$ cat config.mk
export PLATFORM = asap7
export DESIGN_NAME = sdr_cpu_arbiter
export DESIGN_NICKNAME = d
export VERILOG_FILES = /design/src/rtl/m72_pkg.sv /design/src/rtl/sdr_read_cache.sv /design/src/rtl/sdr_cpu_arbiter.sv
export SDC_FILE = /design/constraint.sdc
export NUM_CORES = 1
export LEC_CHECK = 0
export ABC_AREA = 1
export BUFFER_PORTS_ARGS = -buffer_cell BUFx2_ASAP7_75t_R
export CAP_MARGIN = 20
export CORE_MARGIN = 1.5
export CORE_UTILIZATION = 53
export CORNER = TC
export DETAILED_ROUTE_END_ITERATION = 10
export PLACE_DENSITY_LB_ADDON = 0.25
export SYNTH_ARGS = -nofsm -noshare
export SYNTH_HDL_FRONTEND = slang
export SYNTH_SLANG_ARGS = --single-unit
$ cat constraint.sdc
# times in ps, capacitances in fF
create_clock -name CLK_32M -period 491 [get_ports CLK_32M]
set_input_delay 98.2 -clock CLK_32M [delete_from_list [all_inputs] [get_ports CLK_32M]]
set_output_delay 98.2 -clock CLK_32M [all_outputs]
set_load 2 [all_outputs]
$ cat src/rtl/m72_pkg.sv
// Shared M72 board definitions used by the SDRAM CPU-channel logic.
// Holds the arbiter state encoding and the byte-enable width.
package m72_pkg;

  localparam int SDR_BE_W = 2;

  typedef enum logic [1:0] {
    IDLE  = 2'd0,
    ISSUE = 2'd1,
    DONE  = 2'd2
  } sdr_arb_state_t;

endpackage

$ cat src/rtl/sdr_read_cache.sv
// One-entry tag/data/valid store for A-side SDRAM reads; lookup is combinational.
// Fill wins over invalidate; invalidate only clears when the address matches the tag.
module sdr_read_cache #(
  parameter int ADDR_W = 24,
  parameter int DATA_W = 16
) (
  input  logic              clk_i,
  input  logic              rst_i,
  input  logic [ADDR_W:1]   lookup_addr_i,
  output logic              hit_o,
  output logic [DATA_W-1:0] hit_data_o,
  input  logic              fill_i,
  input  logic              inval_i,
  input  logic [ADDR_W:1]   upd_addr_i,
  input  logic [DATA_W-1:0] fill_data_i
);

  logic [ADDR_W:1]   tag_q;
  logic [DATA_W-1:0] data_q;
  logic              valid_q;

  assign hit_o      = valid_q && (tag_q == lookup_addr_i);
  assign hit_data_o = data_q;

  always_ff @(posedge clk_i or posedge rst_i) begin
    if (rst_i) begin
      tag_q   <= '0;
      data_q  <= '0;
      valid_q <= 1'b0;
    end else if (fill_i) begin
      tag_q   <= upd_addr_i;
      data_q  <= fill_data_i;
      valid_q <= 1'b1;
    end else if (inval_i && (tag_q == upd_addr_i)) begin
      valid_q <= 1'b0;
    end
  end

endmodule

$ cat src/rtl/sdr_cpu_arbiter.sv
// Shares the SDRAM CPU channel between the V30 bus (A) and the sound/DMA fetch (B), one transaction at a time.
// Define SDR_ARB_READ_CACHE_EN to add a one-entry A-side read cache.
module sdr_cpu_arbiter
  import m72_pkg::*;
#(
  parameter int ADDR_W = 24,
  parameter int DATA_W = 16
) (
  input  logic                CLK_32M,
  input  logic                reset,
  input  logic                a_req,
  input  logic [ADDR_W:1]     a_addr,
  input  logic                a_we,
  input  logic                a_writable,
  input  logic [SDR_BE_W-1:0] a_be,
  input  logic [DATA_W-1:0]   a_wdata,
  output logic [DATA_W-1:0]   a_rdata,
  output logic                a_ready,
  input  logic                b_req,
  input  logic [ADDR_W:1]     b_addr,
  input  logic                b_we,
  input  logic [SDR_BE_W-1:0] b_be,
  input  logic [DATA_W-1:0]   b_wdata,
  output logic [DATA_W-1:0]   b_rdata,
  output logic                b_ready,
  output logic                sdr_req,
  output logic [ADDR_W:1]     sdr_addr,
  output logic                sdr_we,
  output logic [SDR_BE_W-1:0] sdr_be,
  output logic [DATA_W-1:0]   sdr_wdata,
  input  logic                sdr_ack,
  input  logic [DATA_W-1:0]   sdr_rdata,
  output logic                busy
);

  sdr_arb_state_t      state_q;
  logic                last_b_q;
  logic                owner_b_q;
  logic                local_q;
  logic                sdr_req_q;
  logic [ADDR_W:1]     sdr_addr_q;
  logic                sdr_we_q;
  logic [SDR_BE_W-1:0] sdr_be_q;
  logic [DATA_W-1:0]   sdr_wdata_q;
  logic [DATA_W-1:0]   a_rdata_q;
  logic [DATA_W-1:0]   b_rdata_q;
  logic                a_ready_q;
  logic                b_ready_q;
  logic                busy_q;

  logic grant_a, grant_b, a_blocked, a_hit;

  assign grant_a   = a_req && (!b_req || last_b_q);
  assign grant_b   = b_req && !grant_a;
  assign a_blocked = a_we && !a_writable;

`ifdef SDR_ARB_READ_CACHE_EN
  logic              cache_hit;
  logic [DATA_W-1:0] cache_data;
  logic              hit_q;
  logic              ack_done;

  assign ack_done = (state_q == ISSUE) && sdr_ack;
  assign a_hit    = !a_we && cache_hit;

  sdr_read_cache #(.ADDR_W(ADDR_W), .DATA_W(DATA_W)) u_cache (
    .clk_i        (CLK_32M),
    .rst_i        (reset),
    .lookup_addr_i(a_addr),
    .hit_o        (cache_hit),
    .hit_data_o   (cache_data),
    .fill_i       (ack_done && !owner_b_q && !sdr_we_q),
    .inval_i      (ack_done && sdr_we_q),
    .upd_addr_i   (sdr_addr_q),
    .fill_data_i  (sdr_rdata)
  );

  always_ff @(posedge CLK_32M or posedge reset) begin
    if (reset) hit_q <= 1'b0;
    else if ((state_q == IDLE) && grant_a) hit_q <= a_hit;
  end
`else
  assign a_hit = 1'b0;
`endif

  always_ff @(posedge CLK_32M or posedge reset) begin
    if (reset) begin
      state_q     <= IDLE;
      last_b_q    <= 1'b1;
      owner_b_q   <= 1'b0;
      local_q     <= 1'b0;
      sdr_req_q   <= 1'b0;
      sdr_addr_q  <= '0;
      sdr_we_q    <= 1'b0;
      sdr_be_q    <= '0;
      sdr_wdata_q <= '0;
      a_rdata_q   <= '0;
      b_rdata_q   <= '0;
      a_ready_q   <= 1'b0;
      b_ready_q   <= 1'b0;
      busy_q      <= 1'b0;
    end else begin
      a_ready_q <= 1'b0;
      b_ready_q <= 1'b0;
      case (state_q)
        IDLE: begin
          if (grant_a || grant_b) begin
            busy_q    <= 1'b1;
            owner_b_q <= grant_b;
          end
          // Blocked writes and cache hits complete without touching SDRAM
          if (grant_a && (a_blocked || a_hit)) begin
            local_q <= 1'b1;
            state_q <= DONE;
          end else if (grant_a) begin
            sdr_req_q   <= 1'b1;
            sdr_addr_q  <= a_addr;
            sdr_we_q    <= a_we;
            sdr_be_q    <= a_be;
            sdr_wdata_q <= a_wdata;
            state_q     <= ISSUE;
          end else if (grant_b) begin
            sdr_req_q   <= 1'b1;
            sdr_addr_q  <= b_addr;
            sdr_we_q    <= b_we;
            sdr_be_q    <= b_be;
            sdr_wdata_q <= b_wdata;
            state_q     <= ISSUE;
          end
        end
        ISSUE: begin
          if (sdr_ack) begin
            sdr_req_q <= 1'b0;
            if (!sdr_we_q) begin
              if (owner_b_q) b_rdata_q <= sdr_rdata;
              else           a_rdata_q <= sdr_rdata;
            end
            a_ready_q <= !owner_b_q;
            b_ready_q <= owner_b_q;
            state_q   <= DONE;
          end
        end
        DONE: begin
          // Local completions spend one extra DONE cycle so a_ready lands two cycles after the grant
          if (local_q) begin
            local_q   <= 1'b0;
            a_ready_q <= 1'b1;
`ifdef SDR_ARB_READ_CACHE_EN
            if (hit_q) a_rdata_q <= cache_data;
`endif
          end else begin
            last_b_q <= owner_b_q;
            busy_q   <= 1'b0;
            state_q  <= IDLE;
          end
        end
        default: state_q <= IDLE;
      endcase
    end
  end

  assign sdr_req   = sdr_req_q;
  assign sdr_addr  = sdr_addr_q;
  assign sdr_we    = sdr_we_q;
  assign sdr_be    = sdr_be_q;
  assign sdr_wdata = sdr_wdata_q;
  assign a_rdata   = a_rdata_q;
  assign b_rdata   = b_rdata_q;
  assign a_ready   = a_ready_q;
  assign b_ready   = b_ready_q;
  assign busy      = busy_q;

endmodule

==> flow_summary.toml, run 1 <==
[place]
gp_congestion = 0.546
hpwl_um = 1230
dpl.cell_count = 876
numPortBuffers = 186

[sta]
report.final.slew_viol_count = 0
setup_viol_count_final = 0
relSlewSlack = 0.145
period_share = 0.659
tns_ps = 0
final_hold_viol_count = 0
clock.fmax_mhz = 3090
fin_hold_ws_ps = 53.3
min_period_ps = 324
rsz0062_at_grt = "false"
fin_skew_ps = 3.41
tightest_slew_ps = 274

[yosys]
syn-mean-instance-area_sq_um = 0.136
async_reset_ff_frac = 1.00
synthTopCellsByCount = "128 x INVx1, 122 x OAI21x1, 121 x NAND2x1, 84 x DFFASRHQNx1, 32 x NAND3x1"
synth_ff_type = "DFFASRHQNx1"
yosysSeqAreaShare = 0.427
synthCells = 546
synth_largest_area_cell = "DFFASRHQNx1"
yosys.cell_types.count = 22
syn_area_sq_um = 74.5
synth.area.top_cells = "DFFASRHQNx1 43%, OAI21x1 19%, NAND2x1 14%, INVx1 7.5%, NAND3x1 6.9%"
ys_ff_latch = 84
synth_top_area_frac = 0.427
yosysMostFrequentCell = "INVx1"
ys_warn_count = 1

[worst_setup_path]
path_max_fanout = 34
path_class = "reg -> reg"
worstPathRequired_ps = 536
crit_slowest_cell = "DFFASRHQNx1"
slowest_delay_ps = 97
cp.arrival_ps = 369
worst_setup_path_start_kind = "register"
cp-end-kind = "register"
worst_path_most_repeated_cell = "OAI21x1"
crit_chain = "NAND2x2, NOR2x2, OAI21x1, BUFx10, NAND2x1, OAI21x1"

[finish]
drive_gt1_frac = 0.276
n_fill_cell = 753
fin_nets = 909
diodes = 0
register_area_sq_um = 31.8
multi_input_area_sq_um = 32.9
fin_cells = 891
syn_to_final_growth_pct = 25.0

[route]
vias = 5322
wirelength_um = 1550
drcViolationCount = 0
vias_per_cell = 5.97
drtIter0Drc = 115
antenna_left = 0
routedWlPerCell_um = 1.74
drtPass1Iterations = 2

[cts]
cts_resized = 0
hold_buffers = 0
clk_latency_ps = 63
cts_buffers = 9
cts_tree = "built"
cts_buffer_depth = 2
cts_num_sinks = 84
ctsHtreeMaxLevel = 3
postCtsSetupRepairBufs = 0
cts-root-buf = "BUFx4"
clk_pin_slew_ps = 23

[die]
io_pins = 187
dieWidth_um = 14.9
core_area_sq_um = 137
die_h_um = 14.9
dieArea_sq_um = 221
num_rows = 43
initial_utilization = 0.543

[status]
status = "finished, final reports clean"

[pwr]
ir_drop_mv = 4.78
p_total_w = 0.00113
p_leak_nw = 56.5
power_per_cell_area_nw_per_um2 = 12100

[global_route]
grt_usage = 0.0858
grt_pass1_vias = 5104
grt_pass1_wl_um = 2480
gr-total-overflow = 0
grt_max_degree = 90

[worst_hold_path]
hp-class = "in -> reg"

[flow_run]
cap_viol_max_count = 0
-- worst max-delay path: cells and delay by family, from the launching register on --
kind	cells	cell delay (ps)
buffers and inverters	1	61
AND/OR/NAND/NOR	3	75
flip-flops	1	97
AO/OA/AOI/OAI	2	52
-- flip-flops by register name, summed over array words and instances (netlist names) --
register	flops
last_b_q	1
sdr_we	1
b_rdata	16
state_q	2
local_q	1
sdr_addr	24
b_ready	1
busy	1
sdr_be	2
a_rdata	16
owner_b_q	1
a_ready	1
sdr_wdata	16
sdr_req	1
-- kinds of logic after synthesis --
logic type,after synthesis,share of synthesized area
simple gates,169,0.243
buf+inv,164,0.130
compound gates,128,0.199
flops,84,0.427
other cells,1,0.000587
-- per-stage QoR --
stage / worst slack, ps / area, sq um / util
2_1_floorplan: 72.0 / 78.1 / -
3_3_place_gp: 144 / 91.3 / 0.665
3_5_place_dp: 141 / 91.3 / 0.665
4_1_cts: 178 / 93.2 / 0.678
5_1_grt: 160 / 93.2 / 0.678
6_report: 167 / 93.2 / 0.678
-- final cells by class --
type                       instances  area share
inverter                         131      0.0623
clock buffer                      15      0.0203
sequential                        84       0.342
timing repair buffer             194       0.156
multi-input combinational        297       0.354
tie                               84      0.0394
tap                               86      0.0269
-- where the power goes --
group | switching [W] | leakage (nW) | total, W | internal (W)
registers | 0.0000384 | 14.3 | 0.000373 | 0.000334
logic | 0.000404 | 39.8 | 0.000619 | 0.000216
clock network | 0.0000647 | 2.40 | 0.000135 | 0.0000705
total | 0.000507 | 56.5 | 0.00113 | 0.000620
-- final timing paths --
kind | slack (ps) | cells after the start | startpoint | to
setup / recovery | 167 | 6 | state_q[0] | sdr_wdata[6]
hold / removal | 53 | 3 | a_addr[19] | sdr_addr[19]
setup reg to reg | 167 | 6 | state_q[0] | sdr_wdata[6]
hold reg to reg | 59 | 1 | sdr_req | sdr_req
max in group asynchronous | 296 | 3 | reset | sdr_addr[11]
min in group asynchronous | 60 | 2 | reset | a_rdata[6]
-- layout by cell type, fill, tap and decap left out, drive strengths merged, types with 2 or more instances in the layout --
| master | instances |
|---|---|
| NOR2 | 8 |
| AO21 | 4 |
| BUF | 209 |
| OAI21 | 122 |
| OR3 | 2 |
| NAND3 | 35 |
| DFFASRHQN | 84 |
| INV | 131 |
| TIEHI | 84 |
| NAND2 | 123 |
-- metal layers --
metal  share of wire  wire, um  GRT usage  up-vias
M4              0.12       186     0.0474      106
M5             0.067       103     0.0422        0
M6                 0         0          0        0
M1                 -         -          -     2066
M7                 0         0          0        -
M3              0.47       725      0.162      315
M2              0.34       532      0.173     2835
No activity file was read; power rests on OpenSTA's default activity.
==> run 2: changes to the inputs <==
- ABC_AREA: 1 -> 0
- CORE_UTILIZATION: 53 -> 47
- clock period: 491 -> 280 ps (I/O delays scaled with it)
==> run 2 against run 1 <==
Setup slack lost 150 ps; first-iteration DRC count shrank 0.87%; global-route usage grew 0.21 points; register-to-register slack lost 150 ps; die area grew 0.62%; clock-buffer cell count shrank 4; critical endpoint is now state_q[1]; largest cell class is now registers; highest routed layer unchanged.
==> flow_summary.toml, run 2 <==
[status]
status = "finished, final reports clean"

[finish]
final_cell_mix = "187 x BUFx2, 119 x OA21x2, 87 x INVx1, 85 x AOI21x1"
syn_to_final_growth_pct = 30.1
fin_nets = 843
fin_area_sq_um = 86.7
drive_gt1_frac = 0.472
diodes = 0
largest_reg_flops = 24
final_util = 0.628
layout_commonest_cell = "BUFx2"

[die]
io_pins = 187
core_area_sq_um = 138
die_h_um = 14.9
dieArea_sq_um = 222
dieWidth_um = 14.9
num_rows = 43
initial_utilization = 0.483

[global_route]
gr-total-overflow = 0
grt_usage = 0.0879
grt_max_degree = 35
grt_pass1_vias = 4926
grt_pass1_wl_um = 2550

[place]
gp_congestion = 0.556
place_area_sq_um = 85.0
hpwl_um = 1270
numPortBuffers = 186

[cts]
cts_resized = 0
cts_num_sinks = 84
clk_latency_ps = 65
postCtsSetupRepairBufs = 0
clk_pin_slew_ps = 25
cts-root-buf = "BUFx4"
hold_buffers = 0
cts_tree = "built"
ctsHtreeMaxLevel = 3
cts_buffer_depth = 2
cts_buffers = 9

[sta]
tightest_slew_ps = 118
period_share = 0.944
setup_viol_count_final = 0
fin_skew_ps = 3.55
clock.fmax_mhz = 3780
report.final.slew_viol_count = 0
final_hold_viol_count = 0
rsz0062_at_grt = "false"
tns_ps = 0
relSlewSlack = 0.631
min_period_ps = 264

[yosys]
ys_ff_latch = 84
yosysSeqAreaShare = 0.478
async_reset_ff_frac = 1.00
yosysMostFrequentCell = "OA21x2"
synth_ff_type = "DFFASRHQNx1"
synthTopCellsByCount = "119 x OA21x2, 88 x INVx1, 85 x AOI21x1, 84 x DFFASRHQNx1, 34 x NAND2x1"
ys_warn_count = 1
yosys.cell_types.count = 25
syn-mean-instance-area_sq_um = 0.142
syn_area_sq_um = 66.6
synthCells = 469
synth_largest_area_cell = "DFFASRHQNx1"
synth.area.top_cells = "DFFASRHQNx1 48%, OA21x2 18%, AOI21x1 15%, INVx1 5.8%, NAND2x1 4.5%"
synth_top_area_frac = 0.478

[route]
wirelength_um = 1600
m4_length_um = 200
drt-m2-wl_um = 586
routedWlPerCell_um = 1.93
vias_per_cell = 6.34
vias = 5234
antenna_left = 0
drcViolationCount = 0
drtPass1Iterations = 4
dr_wl_m3_um = 714
drtIter0Drc = 114

[pwr]
ir_drop_mv = 7.45
p_total_w = 0.00196
p_leak_nw = 59.4
power_per_cell_area_nw_per_um2 = 22700

[worst_setup_path]
worstPathRequired_ps = 330
cp.arrival_ps = 314
cp-end-kind = "register"
worst_setup_path_start_kind = "register"
path_class = "reg -> reg"
r2r_slack_ps = 16
path_max_fanout = 32

[flow_run]
cap_viol_max_count = 0

[worst_hold_path]
hp-class = "in -> reg"
[run 2: metal layers]
layer  GRT usage  share of wire  vias to the layer above
M1             -              -                     1965
M2         0.190           0.37                     2791
M3         0.159           0.45                      376
M4        0.0516           0.13                      102
M5        0.0353          0.059                        0
M6             0              0                        0
M7             0              0                        -
[run 2: cells by family after synthesis]
kind of cell           count (synthesis)  synth area share
AOI/OAI and AO/OA                    213             0.346
DFF                                   84             0.478
and+or+nand+nor                       49            0.0663
other                                  1          0.000657
buffers and inverters                122             0.109
[run 2: power breakdown]
part	total, W	switching [W]	internal, W
Clock	0.000210	0.000126	0.0000848
Sequential	0.000737	0.000115	0.000622
Combinational	0.00102	0.000523	0.000493
[run 2: final timing paths]
path                       startpoint          end  cells after the start
setup / recovery           state_q[0]   state_q[1]                      5
hold / removal                a_be[1]    sdr_be[1]                      3
setup reg to reg           state_q[0]   state_q[1]                      5
hold reg to reg                sdr_we       sdr_we                      1
max in group asynchronous       reset  a_rdata[13]                      3
min in group asynchronous       reset      b_ready                      2
[run 2: through the flow]
stage               worst slack [ps]  hold slack [ps]  cells
floorplan                       39.8             61.0    552
global placement                21.7             63.0    810
detailed placement              14.1             64.1    810
CTS                             13.7             6.69    826
global route                    5.55             1.40    826
finish                          15.8             8.69    826
[run 2: worst max-delay path: stages, from the launching register on]
cell and delay, ps:
DFFASRHQNx1 79, AND2x2 36, OAI21x1 21, BUFx3 44, INVx1 31, AO221x1 37
[run 2: cell type report]
class | count | area (sq um)
tap | 86 | 2.51
fill | 757 | 51.3
multi-input combinational | 262 | 27.5
timing repair buffer | 205 | 15.6
sequential | 84 | 31.8
clock buffer | 11 | 1.20
tie | 84 | 3.67
clock inverter | 5 | 0.423
inverter | 89 | 3.92
==> run 3: changes to the inputs <==
- ABC_AREA: 0 -> default
- CORE_UTILIZATION: 47 -> 48
- CTS_BUF_LIST: default -> BUFx8_ASAP7_75t_R
- GPL_ROUTABILITY_DRIVEN: default -> 0
==> run 3 against run 2 <==
Flip-flop and latch count unchanged; critical path depth unchanged; clock skew down 0.86 ps; sequential share of layout area down 0.25 points; setup slack better by 4.4 ps; final area up 0.67%; clock-buffer cell count down 1; die area down 1.7%; total power up 2.6%; highest routed layer unchanged; first-iteration DRC count up 30%; global-route usage down 0.11 points; routed wire length down 3.2%.
==> flow_summary.toml, run 3 (same netlist as run 2, synthesis figures left out) <==
[finish]
register_area_sq_um = 31.8
fin_nets = 842
drive_gt1_frac = 0.470
largest_reg_flops = 24
diodes = 0
fin_cells = 825
final_cell_mix = "186 x BUFx2, 119 x OA21x2, 88 x INVx1, 85 x AOI21x1"
n_fill_cell = 759
multi_input_area_sq_um = 27.5
layout_commonest_cell = "BUFx2"
syn_to_final_growth_pct = 31.0

[sta]
tns_ps = 0
relSlewSlack = 0.643
fin_skew_ps = 2.69
final_hold_viol_count = 0
fin_hold_ws_ps = 22.6
setup_viol_count_final = 0
tightest_slew_ps = 114
clock.fmax_mhz = 3850
rsz0062_at_grt = "false"
report.final.slew_viol_count = 0
period_share = 0.928
min_period_ps = 260

[global_route]
grt_pass1_vias = 4976
grt_usage = 0.0868
grt_pass1_wl_um = 2440
gr-total-overflow = 0
grt_max_degree = 39

[place]
dpl.cell_count = 809
hpwl_um = 1230
numPortBuffers = 186

[die]
io_pins = 187
num_rows = 43
die_h_um = 14.8
dieArea_sq_um = 218
core_area_sq_um = 136
dieWidth_um = 14.8
initial_utilization = 0.490

[route]
routedWlPerCell_um = 1.87
drtIter0Drc = 148
vias = 5162
drtPass1Iterations = 4
wirelength_um = 1550
drcViolationCount = 0
antenna_left = 0
vias_per_cell = 6.26

[worst_setup_path]
path_max_fanout = 26
worstPathRequired_ps = 315
cp.arrival_ps = 295
worst_setup_path_start_kind = "register"
cp-end-kind = "register"
path_class = "reg -> reg"

[cts]
clk_latency_ps = 54
cts_buffers = 9
clk_pin_slew_ps = 17
cts_buffer_depth = 2
cts_num_sinks = 84
cts_tree = "built"
cts_resized = 0
ctsHtreeMaxLevel = 3
cts-root-buf = "BUFx8"
hold_buffers = 0
postCtsSetupRepairBufs = 0

[pwr]
p_switching_w = 0.000763
combPwrFrac = 0.505
pwr-share-clk = 0.129
seqPwrFrac = 0.366
p_leak_nw = 60.4
swShare = 0.379
ir_drop_mv = 9.70
power_per_cell_area_nw_per_um2 = 23100
p_int_w = 0.00125

[flow_run]
cap_viol_max_count = 0

[status]
status = "finished, final reports clean"

[worst_hold_path]
hp-class = "in -> reg"
==> run 3: changes by cell type in the layout (fill, tap and decap cells not counted) <==
cell	change
BUFx8	+10
BUFx6f	+1
INVx1	+1
INVx6	+2
BUFx2	-1
BUFx10	-1
INVx2	+1
INVx4	-2
BUFx4	-9
INVx5	-1
BUFx3	-2
==> run 3: layout make-up <==
class / instances / share of cell area
multi-input combinational: 262 / 0.315
sequential: 84 / 0.365
inverter: 89 / 0.0450
clock inverter: 6 / 0.00551
timing repair buffer: 204 / 0.179
clock buffer: 10 / 0.0201
tap: 86 / 0.0287
tie: 84 / 0.0421
==> run 3: path summary, 6_finish.rpt <==
kind	start	end	slack, ps	cells past startpoint
max	state_q[0]	state_q[1]	20	5
min in group asynchronous	reset	a_ready	25	2
min	a_wdata[5]	sdr_wdata[5]	23	3
max in group asynchronous	reset	sdr_addr[20]	165	3
min reg2reg	sdr_we	sdr_we	65	1
max reg2reg	state_q[0]	state_q[1]	20	5
==> run 3: worst max-delay path, stage by stage (launching register included) <==
cell,delay (ps)
DFFASRHQNx1,75
AND2x2,36
OAI21x1,21
BUFx3,43
INVx1,29
AO221x1,35
==> run 3: per-layer routing <==
layer | track usage | routed length [um] | up-vias
M1 | - | - | 1963
M2 | 0.202 | 589 | 2722
M3 | 0.150 | 647 | 373
M4 | 0.0445 | 200 | 104
M5 | 0.0355 | 109 | 0
M6 | 0 | 0 | 0
M7 | 0 | 0 | -
==> run 3: metrics by stage <==
| stage | instance area [sq um] | utilization | worst slack, ps | total power (W) |
|---|---|---|---|---|
| final | 87.2 | 0.641 | 20.2 | 0.00201 |
| after global routing | 87.2 | 0.641 | 10.8 | 0.00210 |
| after CTS | 87.2 | 0.641 | 20.5 | 0.00203 |
| after detailed placement | 85.0 | 0.625 | 22.3 | 0.00177 |
| after global placement | 85.0 | 0.625 | 30.3 | 0.00176 |
| after floorplan | 70.2 | - | 39.8 | 0.00151 |
==> run 3: power groups by stage <==
stage | Combinational (W) | Clock (W) | Sequential [W]
after floorplan | 0.000782 | 0 | 0.000731
after global placement | 0.00101 | 0 | 0.000743
after detailed placement | 0.00102 | 0 | 0.000747
after CTS | 0.00103 | 0.000264 | 0.000738
after global routing | 0.00108 | 0.000275 | 0.000749
final | 0.00102 | 0.000260 | 0.000737
